## src/rtl/pipelined_cla_addsub.sv

```systemverilog
// Pipelined carry-lookahead adder/subtractor: one WIDTH/STAGES slice resolved per stage,
// slice carry and unprocessed operand bits forwarded in registers, valid/ready stream handshake.
module pipelined_cla_addsub #(
  parameter int unsigned WIDTH  = 32,
  parameter int unsigned STAGES = 2
) (
  input  logic             clk,
  input  logic             rst,
  input  logic             in_valid,
  output logic             in_ready,
  input  logic [WIDTH-1:0] a,
  input  logic [WIDTH-1:0] b,
  input  logic             cin,
  input  logic             sub,
  output logic             out_valid,
  input  logic             out_ready,
  output logic [WIDTH-1:0] s,
  output logic             cout,
  output logic             ovf,
  output logic             zero,
  output logic             neg
);

  localparam int unsigned SL = WIDTH / STAGES;
  localparam int unsigned NG = SL / 4;

  logic             advance_c;
  logic [WIDTH-1:0] b_eff_c;
  logic             c0_c;

  logic             out_valid_q;
  logic [WIDTH-1:0] s_q;
  logic             cout_q, ovf_q, zero_q, neg_q;

  // Whole pipeline moves together; a held result stalls every stage.
  assign advance_c = !out_valid_q || out_ready;
  assign in_ready  = advance_c && !rst;
  assign b_eff_c   = sub ? ~b : b;
  assign c0_c      = cin ^ sub;

  for (genvar k = 0; k < STAGES; k++) begin : g_stg
    localparam int unsigned LO = k * SL;
    localparam int unsigned HI = LO + SL;
    localparam int unsigned YW = WIDTH - LO;

    logic [WIDTH-1:0] x_in;
    logic [YW-1:0]    y_in;
    logic             c_in;
    logic             v_in;
    logic [SL-1:0]    g, p, sum_c;
    logic [SL:0]      cb;
    logic [NG-1:0]    gg, gp;
    logic [NG:0]      cg;

    // x carries finished sum bits below LO and operand A at/above LO; y holds remaining B bits.
    if (k == 0) begin : g_src
      assign x_in = a;
      assign y_in = b_eff_c;
      assign c_in = c0_c;
      assign v_in = in_valid;
    end else begin : g_prev
      assign x_in = g_stg[k-1].g_mid.x_q;
      assign y_in = g_stg[k-1].g_mid.y_q;
      assign c_in = g_stg[k-1].g_mid.c_q;
      assign v_in = g_stg[k-1].g_mid.v_q;
    end

    assign g = x_in[HI-1:LO] & y_in[SL-1:0];
    assign p = x_in[HI-1:LO] ^ y_in[SL-1:0];

    // Group generate/propagate, flat lookahead across groups, then flat lookahead within each group.
    always_comb begin
      logic term;
      logic prod;
      gg   = '0;
      gp   = '0;
      cg   = '0;
      cb   = '0;
      term = 1'b0;
      prod = 1'b1;
      for (int j = 0; j < NG; j++) begin
        gg[j] = g[4*j+3]
              | (p[4*j+3] & g[4*j+2])
              | (p[4*j+3] & p[4*j+2] & g[4*j+1])
              | (p[4*j+3] & p[4*j+2] & p[4*j+1] & g[4*j]);
        gp[j] = &p[4*j +: 4];
      end
      cg[0] = c_in;
      for (int j = 1; j < NG + 1; j++) begin
        term = 1'b0;
        prod = 1'b1;
        for (int i = j - 1; i >= 0; i--) begin
          term = term | (gg[i] & prod);
          prod = prod & gp[i];
        end
        cg[j] = term | (prod & c_in);
      end
      for (int j = 0; j < NG; j++) begin
        cb[4*j]   = cg[j];
        cb[4*j+1] = g[4*j] | (p[4*j] & cg[j]);
        cb[4*j+2] = g[4*j+1] | (p[4*j+1] & g[4*j]) | (p[4*j+1] & p[4*j] & cg[j]);
        cb[4*j+3] = g[4*j+2] | (p[4*j+2] & g[4*j+1]) | (p[4*j+2] & p[4*j+1] & g[4*j])
                  | (p[4*j+2] & p[4*j+1] & p[4*j] & cg[j]);
      end
      cb[SL] = cg[NG];
    end

    assign sum_c = p ^ cb[SL-1:0];

    if (k < STAGES - 1) begin : g_mid
      logic [WIDTH-1:0]    x_q, x_d;
      logic [WIDTH-HI-1:0] y_q;
      logic                c_q;
      logic                v_q;

      always_comb begin
        x_d         = x_in;
        x_d[HI-1:LO] = sum_c;
      end

      always_ff @(posedge clk) begin
        if (rst) begin
          v_q <= 1'b0;
          x_q <= '0;
          y_q <= '0;
          c_q <= 1'b0;
        end else if (advance_c) begin
          v_q <= v_in;
          x_q <= x_d;
          y_q <= y_in[YW-1:SL];
          c_q <= cb[SL];
        end
      end
    end else begin : g_last
      logic [WIDTH-1:0] s_d;

      always_comb begin
        s_d         = x_in;
        s_d[HI-1:LO] = sum_c;
      end

      // Final stage registers the result and flags; ovf from carries into/out of the MSB.
      always_ff @(posedge clk) begin
        if (rst) begin
          out_valid_q <= 1'b0;
          s_q         <= '0;
          cout_q      <= 1'b0;
          ovf_q       <= 1'b0;
          zero_q      <= 1'b0;
          neg_q       <= 1'b0;
        end else if (advance_c) begin
          out_valid_q <= v_in;
          s_q         <= s_d;
          cout_q      <= cb[SL];
          ovf_q       <= cb[SL] ^ cb[SL-1];
          zero_q      <= (s_d == '0);
          neg_q       <= s_d[WIDTH-1];
        end
      end
    end
  end

  assign out_valid = out_valid_q;
  assign s         = s_q;
  assign cout      = cout_q;
  assign ovf       = ovf_q;
  assign zero      = zero_q;
  assign neg       = neg_q;

endmodule

```

## config.mk

```make
export PLATFORM = ihp-sg13g2
export DESIGN_NAME = pipelined_cla_addsub
export DESIGN_NICKNAME = d
export VERILOG_FILES = /design/src/rtl/pipelined_cla_addsub.sv
export SDC_FILE = /design/constraint.sdc
export NUM_CORES = 1
export LEC_CHECK = 0
export BUFFER_PORTS_ARGS = -buffer_cell sg13g2_buf_4
export CAP_MARGIN = 20
export CORE_MARGIN = 24
export CORE_UTILIZATION = 30
export DETAILED_ROUTE_END_ITERATION = 8
export MAX_ROUTING_LAYER = Metal4
export PLACE_DENSITY = 0.55
export SKIP_LAST_GASP = 1
export SLEW_MARGIN = 20
export SYNTH_ARGS = -nofsm -noshare
export SYNTH_HDL_FRONTEND = slang
export SYNTH_SLANG_ARGS = --single-unit
export TNS_END_PERCENT = 20
```

## constraint.sdc

```tcl
create_clock -name clk -period 6.2 [get_ports clk]
set_clock_uncertainty 0.1 [all_clocks]
set_input_delay 0.93 -clock clk [delete_from_list [all_inputs] [get_ports clk]]
set_output_delay 0.93 -clock clk [all_outputs]
set_load 0.005 [all_outputs]
```

======== Word level (Yosys, flattened, before mapping) ========
Cells that the tools add are included.
W data, S select, Z words.
word-level totals
  latch bits .............................. 0
  bits in registers ....................... 87
  memory bits (writable) .................. 0
  output and inout port bits .............. 38
  memory bits (read-only) ................. 0
  memories ................................ 0
operators by class
  add/subtract/negate cells ............... 0
  order comparisons ....................... 0
  shift-type cells ........................ 0
  divide/modulo/power cells ............... 0
  $mul .................................... 0
  bitwise logic cells ..................... 245
  mux-type cells .......................... 1
  equal/unequal tests ..................... 0
  reduce and logical (&&, ||, !) cells .... 13
operator list
  operator             count
  $and A1 B1 Y1        144
  $or A1 B1 Y1         92
  $xor A16 B16 Y16     4
  $and A16 B16 Y16     2
  $logic_not A32 Y1    1
  $mux W32             1
  $not A32 Y32         1
  $reduce_and A4 Y1    8
  $logic_not A1 Y1     2
  $xor A1 B1 Y1        2
  $logic_and A1 B1 Y1  1
  $logic_or A1 B1 Y1   1

======== Depth between registers and ports, before layout ========
Gate-level depths: netlist of run 1.
  word-level depth ........................ 14
  mapped depth ............................ 18

======== Least setup slack after synthesis of run 1 ========
Ideal clock, no wire load.
  path type ............................... input-to-reg
  from .................................... input port a[0]
  to ...................................... register g_stg[0].g_mid.x_q[15]
  stages .................................. 18
  path buffers ............................ 3
  path slack .............................. 2.708 ns
  data required time ...................... 5.973 ns
  library setup time ...................... 0.127 ns
  arrival time ............................ 3.265 ns
  cell sequence ........................... buf_8 -> nor2b_1 -> nor4_2 -> nor4_1 -> or4_1 -> a221oi_1 -> a22oi_1 -> buf_4 -> o21ai_1 -> nand4_1 -> buf_4 -> a221oi_1 -> a22oi_1 -> or3_1 -> nor4_2 -> mux2_2 -> o21ai_1 -> nand3b_1
between the ends
  word-level cells in the longest chain between the ends .. 9
  elaborated cells between the ends (all ways) .. 13
  those cells by class .................... bitwise: 12; reduce/logical: 1
ends and longest elaborated chain
  element               line  source
  from (decl)           11    input logic [WIDTH-1:0] a,
  $and A16 B16 Y16      68    assign g = x_in[HI-1:LO] & y_in[SL-1:0];
  $and A1 B1 Y1         85    | (p[4*j+3] & p[4*j+2] & p[4*j+1] & g[4*j]);
  $or A1 B1 Y1          85
  $and A1 B1 Y1         93    term = term | (gg[i] & prod);
  $or A1 B1 Y1          93
  $or A1 B1 Y1 *        96    cg[j] = term | (prod & c_in);
  $and A1 B1 Y1 *       103   | (p[4*j+2] & p[4*j+1] & p[4*j] & cg[j]);
  $or A1 B1 Y1 *        103
  $xor A16 B16 Y16 *    108   assign sum_c = p ^ cb[SL-1:0];
  to (signal assigned)  124   x_q <= '0;
  to (signal assigned)  129   x_q <= x_d;
  to (decl)             111   logic [WIDTH-1:0] x_q, x_d;
Mark *: on every way between the ends. The rest lies on a longest branch, timed or not.
A chain may end at the register's enable or synchronous reset.

======== Final worst setup path of run 1 ========
  from .................................... input port a[1]
  to ...................................... register g_stg[0].g_mid.x_q[15]
between the ends
  word-level cells in the longest chain between the ends .. 10
  elaborated cells between the ends (all ways) .. 16
  those cells by class .................... bitwise: 15; reduce/logical: 1
ends and longest elaborated chain
  element                                                      line
  $and A16 B16 Y16 / $xor A16 B16 Y16 (equally long branches)  68, 69
  $and A1 B1 Y1, on equally long branches                      84, 85
  $or A1 B1 Y1 / $and A1 B1 Y1 (equally long branches)         84, 85
  $or A1 B1 Y1                                                 85
  $and A1 B1 Y1                                                93
  $or A1 B1 Y1                                                 93
  $or A1 B1 Y1 *                                               96
  $and A1 B1 Y1 *                                              103
  $or A1 B1 Y1 *                                               103
  $xor A16 B16 Y16 *                                           108
Marked as above.

==> flow_summary_export.csv, run 1 <==
group,metric,value,unit
outcome,outcome,"finished with violations",
outcome,violations,"max-fanout violations",
setup_path,cp_top_family,"simple AND/OR/NAND/NOR gates",
cells_and_area,regArea,4210,µm²
logic_synthesis,synth_seq_cells,86,
clock_network,post-cts-setup-buffer-count,0,
setup_path,cp_num_buf_inv,1,
setup_path,slowest_stage,"nand4_1",
floorplan,top_level_ports,108,
cells_and_area,multi_input_area,5800,µm²
sta,hold_viol_final,0,
logic_synthesis,synth_area_leaders,"dfrbpq_1 40%, nand2_1 8.4%, nor2_1 7.1%",
logic_synthesis,synthFlopType,"dfrbpq_1",
logic_synthesis,ys_warn_count,1,
cells_and_area,layout.nets,1046,
floorplan,rows,48,
setup_path,worst-setup-path-type,"input port to flip-flop",
clock_network,clkLatencyLatePin,300,ps
setup_path,endpoint_kind,"flip-flop",
sta,fin_crit_sh,59.9,%
setup_path,required,6280,ps
clock_network,cts_buffers,17,
placed_design,gp_congestion,0.632,
sta,fmax,0.269,GHz
routing,drt_iter0_markers,212,
grt,grt_pass1_vias,5660,
routing,wl_per_cell,22.9,µm
cells_and_area,fin_util,39.6,%
setup_path,worstPathArrival,3800,ps
placed_design,dp_hpwl,18.6,mm
cells_and_area,final_cell_count_no_fill,984,
setup_path,max_stage_delay,320,ps
logic_synthesis,yosys.area.top_type,"dfrbpq_1",
power,p_sw,341,µW
grt,overflow,0,
cells_and_area,n_fill_cell,2201,
cells_and_area,fin_area,13400,µm²
power,intPower,1.34,mW
sta,drv_fanout,1,
grt,antenna_found_initial,0,
cells_and_area,drive_above_1_share,13.3,%
logic_synthesis,syn_inst,769,
logic_synthesis,synth.top_cell.area_share,39.9,%
logic_synthesis,seq_area_frac_synth,39.9,%
placed_design,postPlaceCellArea,12600,µm²
logic_synthesis,synth_most_common_cell,"nand2_1",
routing,ant_nets,0,
routing,drc,0,
routing,avgViaCountPerCell,5.34,
routing,wirelength,22.5,mm
clock_network,path_clk_slew,30,ps
power,peakVddDrop,2.30,mV
sta,fin_tns_setup,0,ps
routing,first_pass_iters,4,
power,power_density,125,nW/µm²
setup_path,cp_cell_sequence,"buf_4, nor2b_1, nor4_2, nor4_1, or4_1, a221oi_1, a22oi_1, o21ai_1, nand4_1, a221oi_1, a22oi_1, or3_1, nor4_2, mux2_2, o21ai_1, nand3b_1",
placed_design,placedCellCount,957,
power,swShare,20.3,%
sta,rsz0062_at_grt,"no",
setup_path,start_kind,"input port",
power,combPwrFrac,15.3,%
floorplan,die_w,236,µm
grt,grt_max_degree,17,
hold_path,hp-class,"flip-flop to flip-flop",
floorplan,core-area,34000,µm²
clock_network,htree_levels,4,
logic_synthesis,synth_cell_types,34,
clock_network,cts_tree,"done",
sta,min_period,3720,ps
sta,slew_viol_final,0,
power,seq_power_share,50.7,%
floorplan,start_util,31.1,%
clock_network,ctsResizeCount,0,
grt,track_usage,7.71,%
setup_path,cp_max_fo,6,
power,clkPwrFrac,34.1,%
power,p_leak,1350,nW
logic_synthesis,syn_area_per_cell,13.7,µm²
cells_and_area,area_growth,27.4,%
routing,metal3_length,9.86,mm
routing,route.layer.metal2.wl,12.6,mm
sta,maxSlewHeadroom,86.8,%
routing,vias,5251,
clock_network,hold_buffers,0,
placed_design,port_buffers,107,
floorplan,die_h,236,µm
sta,worstMarginPinSlew,332,ps
floorplan,die-area,55500,µm²
floorplan,tapCellCount,0,
flow_run,max-cap-violations,0,
logic_synthesis,yosys-top-cells-count,"122 x nand2_1, 103 x nor2_1, 86 x dfrbpq_1",
clock_network,root_buffer,"buf_8",
clock_network,clockBufferDepth,2,
sta,setup_viol_count_final,0,
cells_and_area,antenna_cells,0,
clock_network,cts_sinks,86,
routing,metal4_length,69,µm
logic_synthesis,synth_area,10500,µm²
grt,grt_first_pass_wirelength,35.7,mm
through the flow:
step	total power, mW	setup slack, ps	hold slack, ps
final	1.68	2480	191
after global routing	1.76	2300	210
after CTS	1.70	2510	194
after detailed placement	1.12	2190	186
after global placement	1.12	2250	185
after floorplan	1.02	2710	170
worst reg2reg max path, stage delays in order (launching register included):
cell and delay, ps:
dfrbpq_1 200, o21ai_1 130, nand3_1 160, a21o_1 170, a221oi_1 230, nor4_1 140, nor4_1 180, o21ai_1 120
a22oi_1 120, or2_1 120, and2_1 110, nor3_1 60, o21ai_1 170, xnor2_1 180, nand2_1 80, a21oi_1 80
area by class of cell:
type	count	share of cell area (%)
multi-input cells	613	43.2
flip-flops and latches	86	31.3
repair buffers	157	14.3
clock buffers	17	5.58
tie cells	86	4.64
inverters	15	0.621
clock inverters	10	0.405
sequential cells by signal, summed over array words and instances (netlist names):
register,flops
zero,1
out_valid,1
g_stg.g_mid.c_q,1
cout,1
ovf,1
g_stg.g_mid.y_q,16
s,32
g_stg.g_mid.x_q,32
g_stg.g_mid.v_q,1
cell usage in the layout, fill, tap and decap left out, drive strengths merged, types with 20 or more instances in the layout:
master,count
buf,174
nand2,122
nor2,104
dfrbpq,86
tiehi,86
a21oi,79
nor3,51
xnor2,43
o21ai,40
xor2,37
inv,25
and2,22
nand2b,20
power by group through the flow:
stage	registers [mW]	logic [mW]	clock network [mW]
after global routing	0.860	0.292	0.612
final	0.854	0.257	0.574
after floorplan	0.848	0.170	0
after global placement	0.860	0.259	0
after CTS	0.855	0.261	0.588
after detailed placement	0.861	0.260	0
layer usage:
metal   global-route usage, %  vias to the layer above  part of all wire (%)
Metal2                   13.9                     2269                    56
Metal1                      -                     2955                     -
Metal5                      -                        -                     0
Metal3                   8.94                       27                    44
Metal4                      0                        0                  0.31
final timing paths:
check,from,endpoint,slack (ps),depth (start not counted)
max,a[1],g_stg[0].g_mid.x_q[15],2480,16
min,g_stg[0].g_mid.v_q,out_valid,190,2
max reg2reg,g_stg[0].g_mid.y_q[0],s[31],3730,15
min reg2reg,g_stg[0].g_mid.v_q,out_valid,190,2
cell families (layout without fill, tap and decap cells):
| family | count (synthesis) | after routing | synth area share, % |
|---|---|---|---|
| other | 1 | 86 | 0.0688 |
| AND/OR/NAND/NOR | 388 | 388 | 30.5 |
| flip-flops | 86 | 86 | 39.9 |
| XOR/XNOR | 80 | 80 | 11.0 |
| AO/OA/AOI/OAI | 142 | 142 | 12.9 |
| buffers and inverters | 69 | 199 | 4.99 |
| multiplexers | 3 | 3 | 0.551 |
No activity file was read; power rests on OpenSTA's default activity.
==> run 2: changes to the inputs <==
- clock period: 6.2 -> 3.6 ns (I/O delays scaled with it)
==> flow_summary_export.csv, run 2 (synthesis gave the netlist of run 1 again) <==
group,metric,value,unit
clock_network,clockBufferDepth,2,
setup_path,rrSetupSlack,1060,ps
power,peakVddDrop,5.54,mV
power,power_density,215,nW/µm²
hold_path,whs_path_depth,2,
sta,hold_viol_final,0,
flow_run,max-cap-violations,0,
routing,wirelength,22.2,mm
sta,maxSlewHeadroom,86.8,%
cells_and_area,layout.nets,1047,
placed_design,port_buffers,107,
floorplan,top_level_ports,108,
clock_network,clkLatencyLatePin,300,ps
placed_design,dp_hpwl,18.4,mm
clock_network,htree_levels,4,
floorplan,start_util,31.1,%
clock_network,cts_tree,"done",
floorplan,tapCellCount,0,
routing,first_pass_iters,4,
setup_path,regToRegEndpoint,"s[31]",
sta,fin_crit_sh,86.0,%
cells_and_area,layout_commonest_cell,"nand2_1",
clock_network,path_clk_slew,30,ps
routing,drc,0,
cells_and_area,area_growth,27.5,%
routing,wl_per_cell,22.5,µm
clock_network,hold_buffers,0,
setup_path,cp_max_fo,6,
sta,fmax,0.323,GHz
placed_design,placedCellCount,958,
routing,ant_nets,0,
grt,grt_first_pass_wirelength,35.0,mm
routing,avgViaCountPerCell,5.34,
placed_design,gp_congestion,0.633,
setup_path,start_kind,"input port",
setup_path,endpoint_kind,"flip-flop",
floorplan,die_h,236,µm
setup_path,reg2reg_from,"g_stg[0].g_mid.y_q[0]",
setup_path,r2r_cells,15,
clock_network,root_buffer,"buf_8",
outcome,outcome,"finished with violations",
sta,setup_viol_count_final,0,
sta,slew_viol_final,0,
hold_path,hp-class,"flip-flop to flip-flop",
grt,track_usage,7.62,%
hold_path,worstHoldStart,"s[16]",
grt,overflow,0,
grt,grt_pass1_vias,5597,
clock_network,cts_buffers,17,
sta,rsz0062_at_grt,"no",
floorplan,rows,48,
sta,min_period,3100,ps
clock_network,post-cts-setup-buffer-count,0,
power,p_leak,1350,nW
sta,drv_fanout,1,
floorplan,die-area,55500,µm²
cells_and_area,antenna_cells,0,
clock_network,ctsResizeCount,0,
cells_and_area,final_cell_count_no_fill,985,
clock_network,cts_sinks,86,
setup_path,required,3680,ps
floorplan,die_w,236,µm
floorplan,core-area,34000,µm²
cells_and_area,mostFrequentLayoutCells,"122 x nand2_1, 107 x buf_4, 103 x nor2_1",
cells_and_area,drive_above_1_share,13.5,%
outcome,violations,"max-fanout violations",
grt,antenna_found_initial,0,
hold_path,whs_endpoint,"s[16]",
sta,worstMarginPinSlew,330,ps
routing,drt_iter0_markers,165,
routing,vias,5257,
setup_path,worstPathArrival,3180,ps
sta,fin_tns_setup,0,ps
grt,grt_max_degree,17,
setup_path,worst-setup-path-type,"input port to flip-flop",
==> run 2: changes by cell type in the layout (fill, tap and decap cells not counted) <==
| cell | before | now |
|---|---|---|
| buf_1 | 50 | 49 |
| buf_2 | 0 | 2 |
==> run 2: stage by stage <==
stage                     worst slack [ps]  hold slack (ps)  utilization [%]  cell area (µm²)  power [mW]
final                                  504              196             39.6            13500        2.90
after global placement                 240              183             37.2            12600        1.93
after global routing                   340              209             39.6            13500        3.03
after floorplan                        498              170                -            11200        1.75
after detailed placement               190              189             37.2            12600        1.93
after CTS                              519              198             39.6            13500        2.93
==> run 2: worst max-delay path, stage by stage <==
cell and delay, ps:
buf_4 60, nor2b_1 80, nor4_2 190, nor4_1 90, or4_1 240, a221oi_1 190
a22oi_1 230, o21ai_1 140, nand4_1 170, a221oi_1 240, a22oi_1 120, or3_1 170
nor4_2 270, mux2_2 260, o21ai_1 100, nand3b_1 80
==> run 2: worst max-delay path by stage <==
stage / slack, ps / to / start / cells past startpoint
floorplan: 500 / g_stg[0].g_mid.x_q[15] / a[0] / 18
global placement: 240 / g_stg[0].g_mid.x_q[15] / a[1] / 16
detailed placement: 190 / g_stg[0].g_mid.x_q[15] / a[1] / 16
CTS: 520 / g_stg[0].g_mid.x_q[15] / a[1] / 16
global route: 340 / g_stg[0].g_mid.x_q[15] / a[1] / 16
finish: 500 / g_stg[0].g_mid.x_q[15] / a[1] / 16
==> run 2: power breakdown <==
part / total, mW / switching [mW] / internal (mW)
Sequential: 1.47 / 0.0526 / 1.42
Combinational: 0.444 / 0.221 / 0.222
Clock: 0.986 / 0.311 / 0.673
Total: 2.90 / 0.585 / 2.31
==> run 2: final cells by class <==
| cell class | instances | area, µm² |
|---|---|---|
| fillers | 2215 | 20500 |
| tie cells | 86 | 624 |
| clock buffers | 17 | 749 |
| multi-input cells | 613 | 5800 |
| repair buffers | 158 | 1930 |
| inverters | 15 | 83.5 |
| clock inverters | 10 | 54.4 |
| flip-flops and latches | 86 | 4210 |
==> run 2: per-layer routing <==
metal | track usage, % | vias up | routed length, µm
Metal4 | 0 | 0 | 132
Metal5 | - | - | 0
Metal3 | 8.74 | 20 | 9780
Metal1 | - | 2965 | -
Metal2 | 13.8 | 2272 | 12300
==> run 3: changes to the inputs <==
- PLACE_DENSITY: 0.55 -> 0.56
- clock period: 3.6 -> 2.8 ns (I/O delays scaled with it)
==> flow_summary_export.csv, run 3 (synthesis gave the netlist of run 1 again) <==
group,metric,value,unit
setup_path,rrSetupSlack,330,ps
power,p_sw,761,µW
cells_and_area,multi_input_area,5820,µm²
routing,ant_nets,0,
sta,layout_setup_ws,25.4,ps
setup_path,start_kind,"input port",
cells_and_area,area_growth,30.5,%
setup_path,worstPathArrival,2850,ps
cells_and_area,drive_above_1_share,13.5,%
setup_path,required,2880,ps
sta,fin_crit_sh,99.1,%
floorplan,die_h,236,µm
floorplan,rows,48,
sta,hold_viol_final,0,
routing,metal3_length,10.0,mm
clock_network,clkLatencyLatePin,300,ps
power,power_density,272,nW/µm²
sta,slew_viol_final,0,
power,swShare,20.3,%
power,clkPwrFrac,33.8,%
floorplan,start_util,31.1,%
floorplan,top_level_ports,108,
power,intPower,2.99,mW
setup_path,reg2reg_from,"g_stg[0].g_mid.y_q[0]",
power,combPwrFrac,15.8,%
flow_run,max-cap-violations,0,
placed_design,postPlaceCellArea,12900,µm²
clock_network,htree_levels,4,
placed_design,dp_hpwl,19.0,mm
setup_path,worst-setup-path-type,"input port to flip-flop",
outcome,violations,"max-fanout violations",
floorplan,core-area,34000,µm²
sta,fmax,0.360,GHz
power,peakVddDrop,4.38,mV
cells_and_area,n_fill_cell,2205,
setup_path,r2r_cells,15,
routing,metal4_length,217,µm
hold_path,whs_path_depth,2,
floorplan,die_w,236,µm
setup_path,endpoint_kind,"flip-flop",
routing,wirelength,22.9,mm
cells_and_area,antenna_cells,0,
placed_design,port_buffers,107,
setup_path,regToRegEndpoint,"s[31]",
clock_network,root_buffer,"buf_8",
clock_network,cts_buffers,17,
clock_network,clockBufferDepth,2,
placed_design,place_ws,-296,ps
grt,antenna_found_initial,0,
routing,vias,5480,
cells_and_area,layout.nets,1082,
grt,grt_pass1_vias,5722,
power,seq_power_share,50.4,%
clock_network,hold_buffers,0,
sta,maxSlewHeadroom,87.6,%
cells_and_area,fin_area,13800,µm²
routing,drt_iter0_markers,212,
grt,track_usage,7.63,%
hold_path,whs_endpoint,"s[8]",
outcome,outcome,"finished with violations",
clock_network,cts_sinks,86,
sta,rsz0062_at_grt,"yes",
routing,first_pass_iters,5,
cells_and_area,regArea,4210,µm²
grt,grt_max_degree,17,
setup_path,cp_max_fo,5,
floorplan,tapCellCount,0,
sta,worstMarginPinSlew,311,ps
routing,wl_per_cell,22.4,µm
clock_network,cts_tree,"done",
cells_and_area,mostFrequentLayoutCells,"122 x nand2_1, 106 x buf_4, 103 x nor2_1",
grt,overflow,0,
routing,avgViaCountPerCell,5.37,
power,totalPowerFinal,3.75,mW
clock_network,path_clk_slew,30,ps
floorplan,die-area,55500,µm²
routing,route.layer.metal2.wl,12.7,mm
setup_path,crit_start,"a[0]",
sta,setup_viol_count_final,0,
hold_path,worstHoldStart,"rst",
power,p_leak,1330,nW
grt,grt_first_pass_wirelength,35.5,mm
routing,drc,0,
sta,drv_fanout,1,
cells_and_area,layout_commonest_cell,"nand2_1",
sta,min_period,2770,ps
placed_design,gp_congestion,0.632,
hold_path,hp-class,"input port to flip-flop",
[run 3: metrics by stage]
stage / hold slack [ps] / util [%] / instances / setup TNS (ps)
2_1_floorplan: 170 / - / 854 / -292
3_3_place_gp: 180 / 37.9 / 991 / -669
3_5_place_dp: 186 / 37.9 / 991 / -850
4_1_cts: 163 / 40.3 / 1018 / 0
5_1_grt: 132 / 40.5 / 1020 / -302
6_report: 176 / 40.5 / 1020 / 0
[run 3: final cells by class]
class                   instances  share of cell area [%]
clock buffers                  17                    5.44
clock inverters                10                   0.396
inverters                      15                   0.606
multi-input cells             613                    42.3
flip-flops and latches         86                    30.6
tie cells                      86                    4.54
repair buffers                193                    16.1
[run 3: worst max-delay path, stage by stage]
cell,delay (ps)
buf_16,60
nor2b_2,80
nor4_2,220
nor4_2,100
or4_1,180
a221oi_1,160
a22oi_1,180
o21ai_1,130
nand4_1,160
a221oi_1,230
a21oi_1,110
or3_1,170
nor4_2,210
mux2_2,240
o21ai_1,100
nand3b_1,90
[run 3: layer usage]
| metal | part of all wire, % | vias to the layer above | global-route usage, % |
|---|---|---|---|
| Metal1 | - | 3042 | - |
| Metal2 | 55 | 2394 | 13.7 |
| Metal3 | 44 | 44 | 8.83 |
| Metal4 | 0.95 | 0 | 0 |
| Metal5 | 0 | - | - |
[run 3: how the worst max path moves through the flow]
| stage | cells after the start | to | slack [ps] |
|---|---|---|---|
| 2_1_floorplan | 18 | g_stg[0].g_mid.x_q[15] | -180 |
| 3_3_place_gp | 17 | g_stg[0].g_mid.c_q | -240 |
| 3_5_place_dp | 17 | g_stg[0].g_mid.c_q | -300 |
| 4_1_cts | 17 | g_stg[0].g_mid.c_q | 20 |
| 5_1_grt | 16 | g_stg[0].g_mid.x_q[15] | -110 |
| 6_report | 16 | g_stg[0].g_mid.x_q[15] | 30 |
[run 3: timing repair]
item | 4_1_cts | 5_1_grt
setup endpoints to repair | 0 | 3
gates resized for setup | 0 | 7
setup buffers | 0 | 2
[run 3: power groups by stage]
stage | Clock (mW) | Sequential, mW | Combinational (mW)
after global routing | 1.35 | 1.90 | 0.664
final | 1.27 | 1.89 | 0.591
after global placement | 0 | 1.90 | 0.587
after CTS | 1.30 | 1.89 | 0.595
after detailed placement | 0 | 1.91 | 0.592
after floorplan | 0 | 1.88 | 0.377
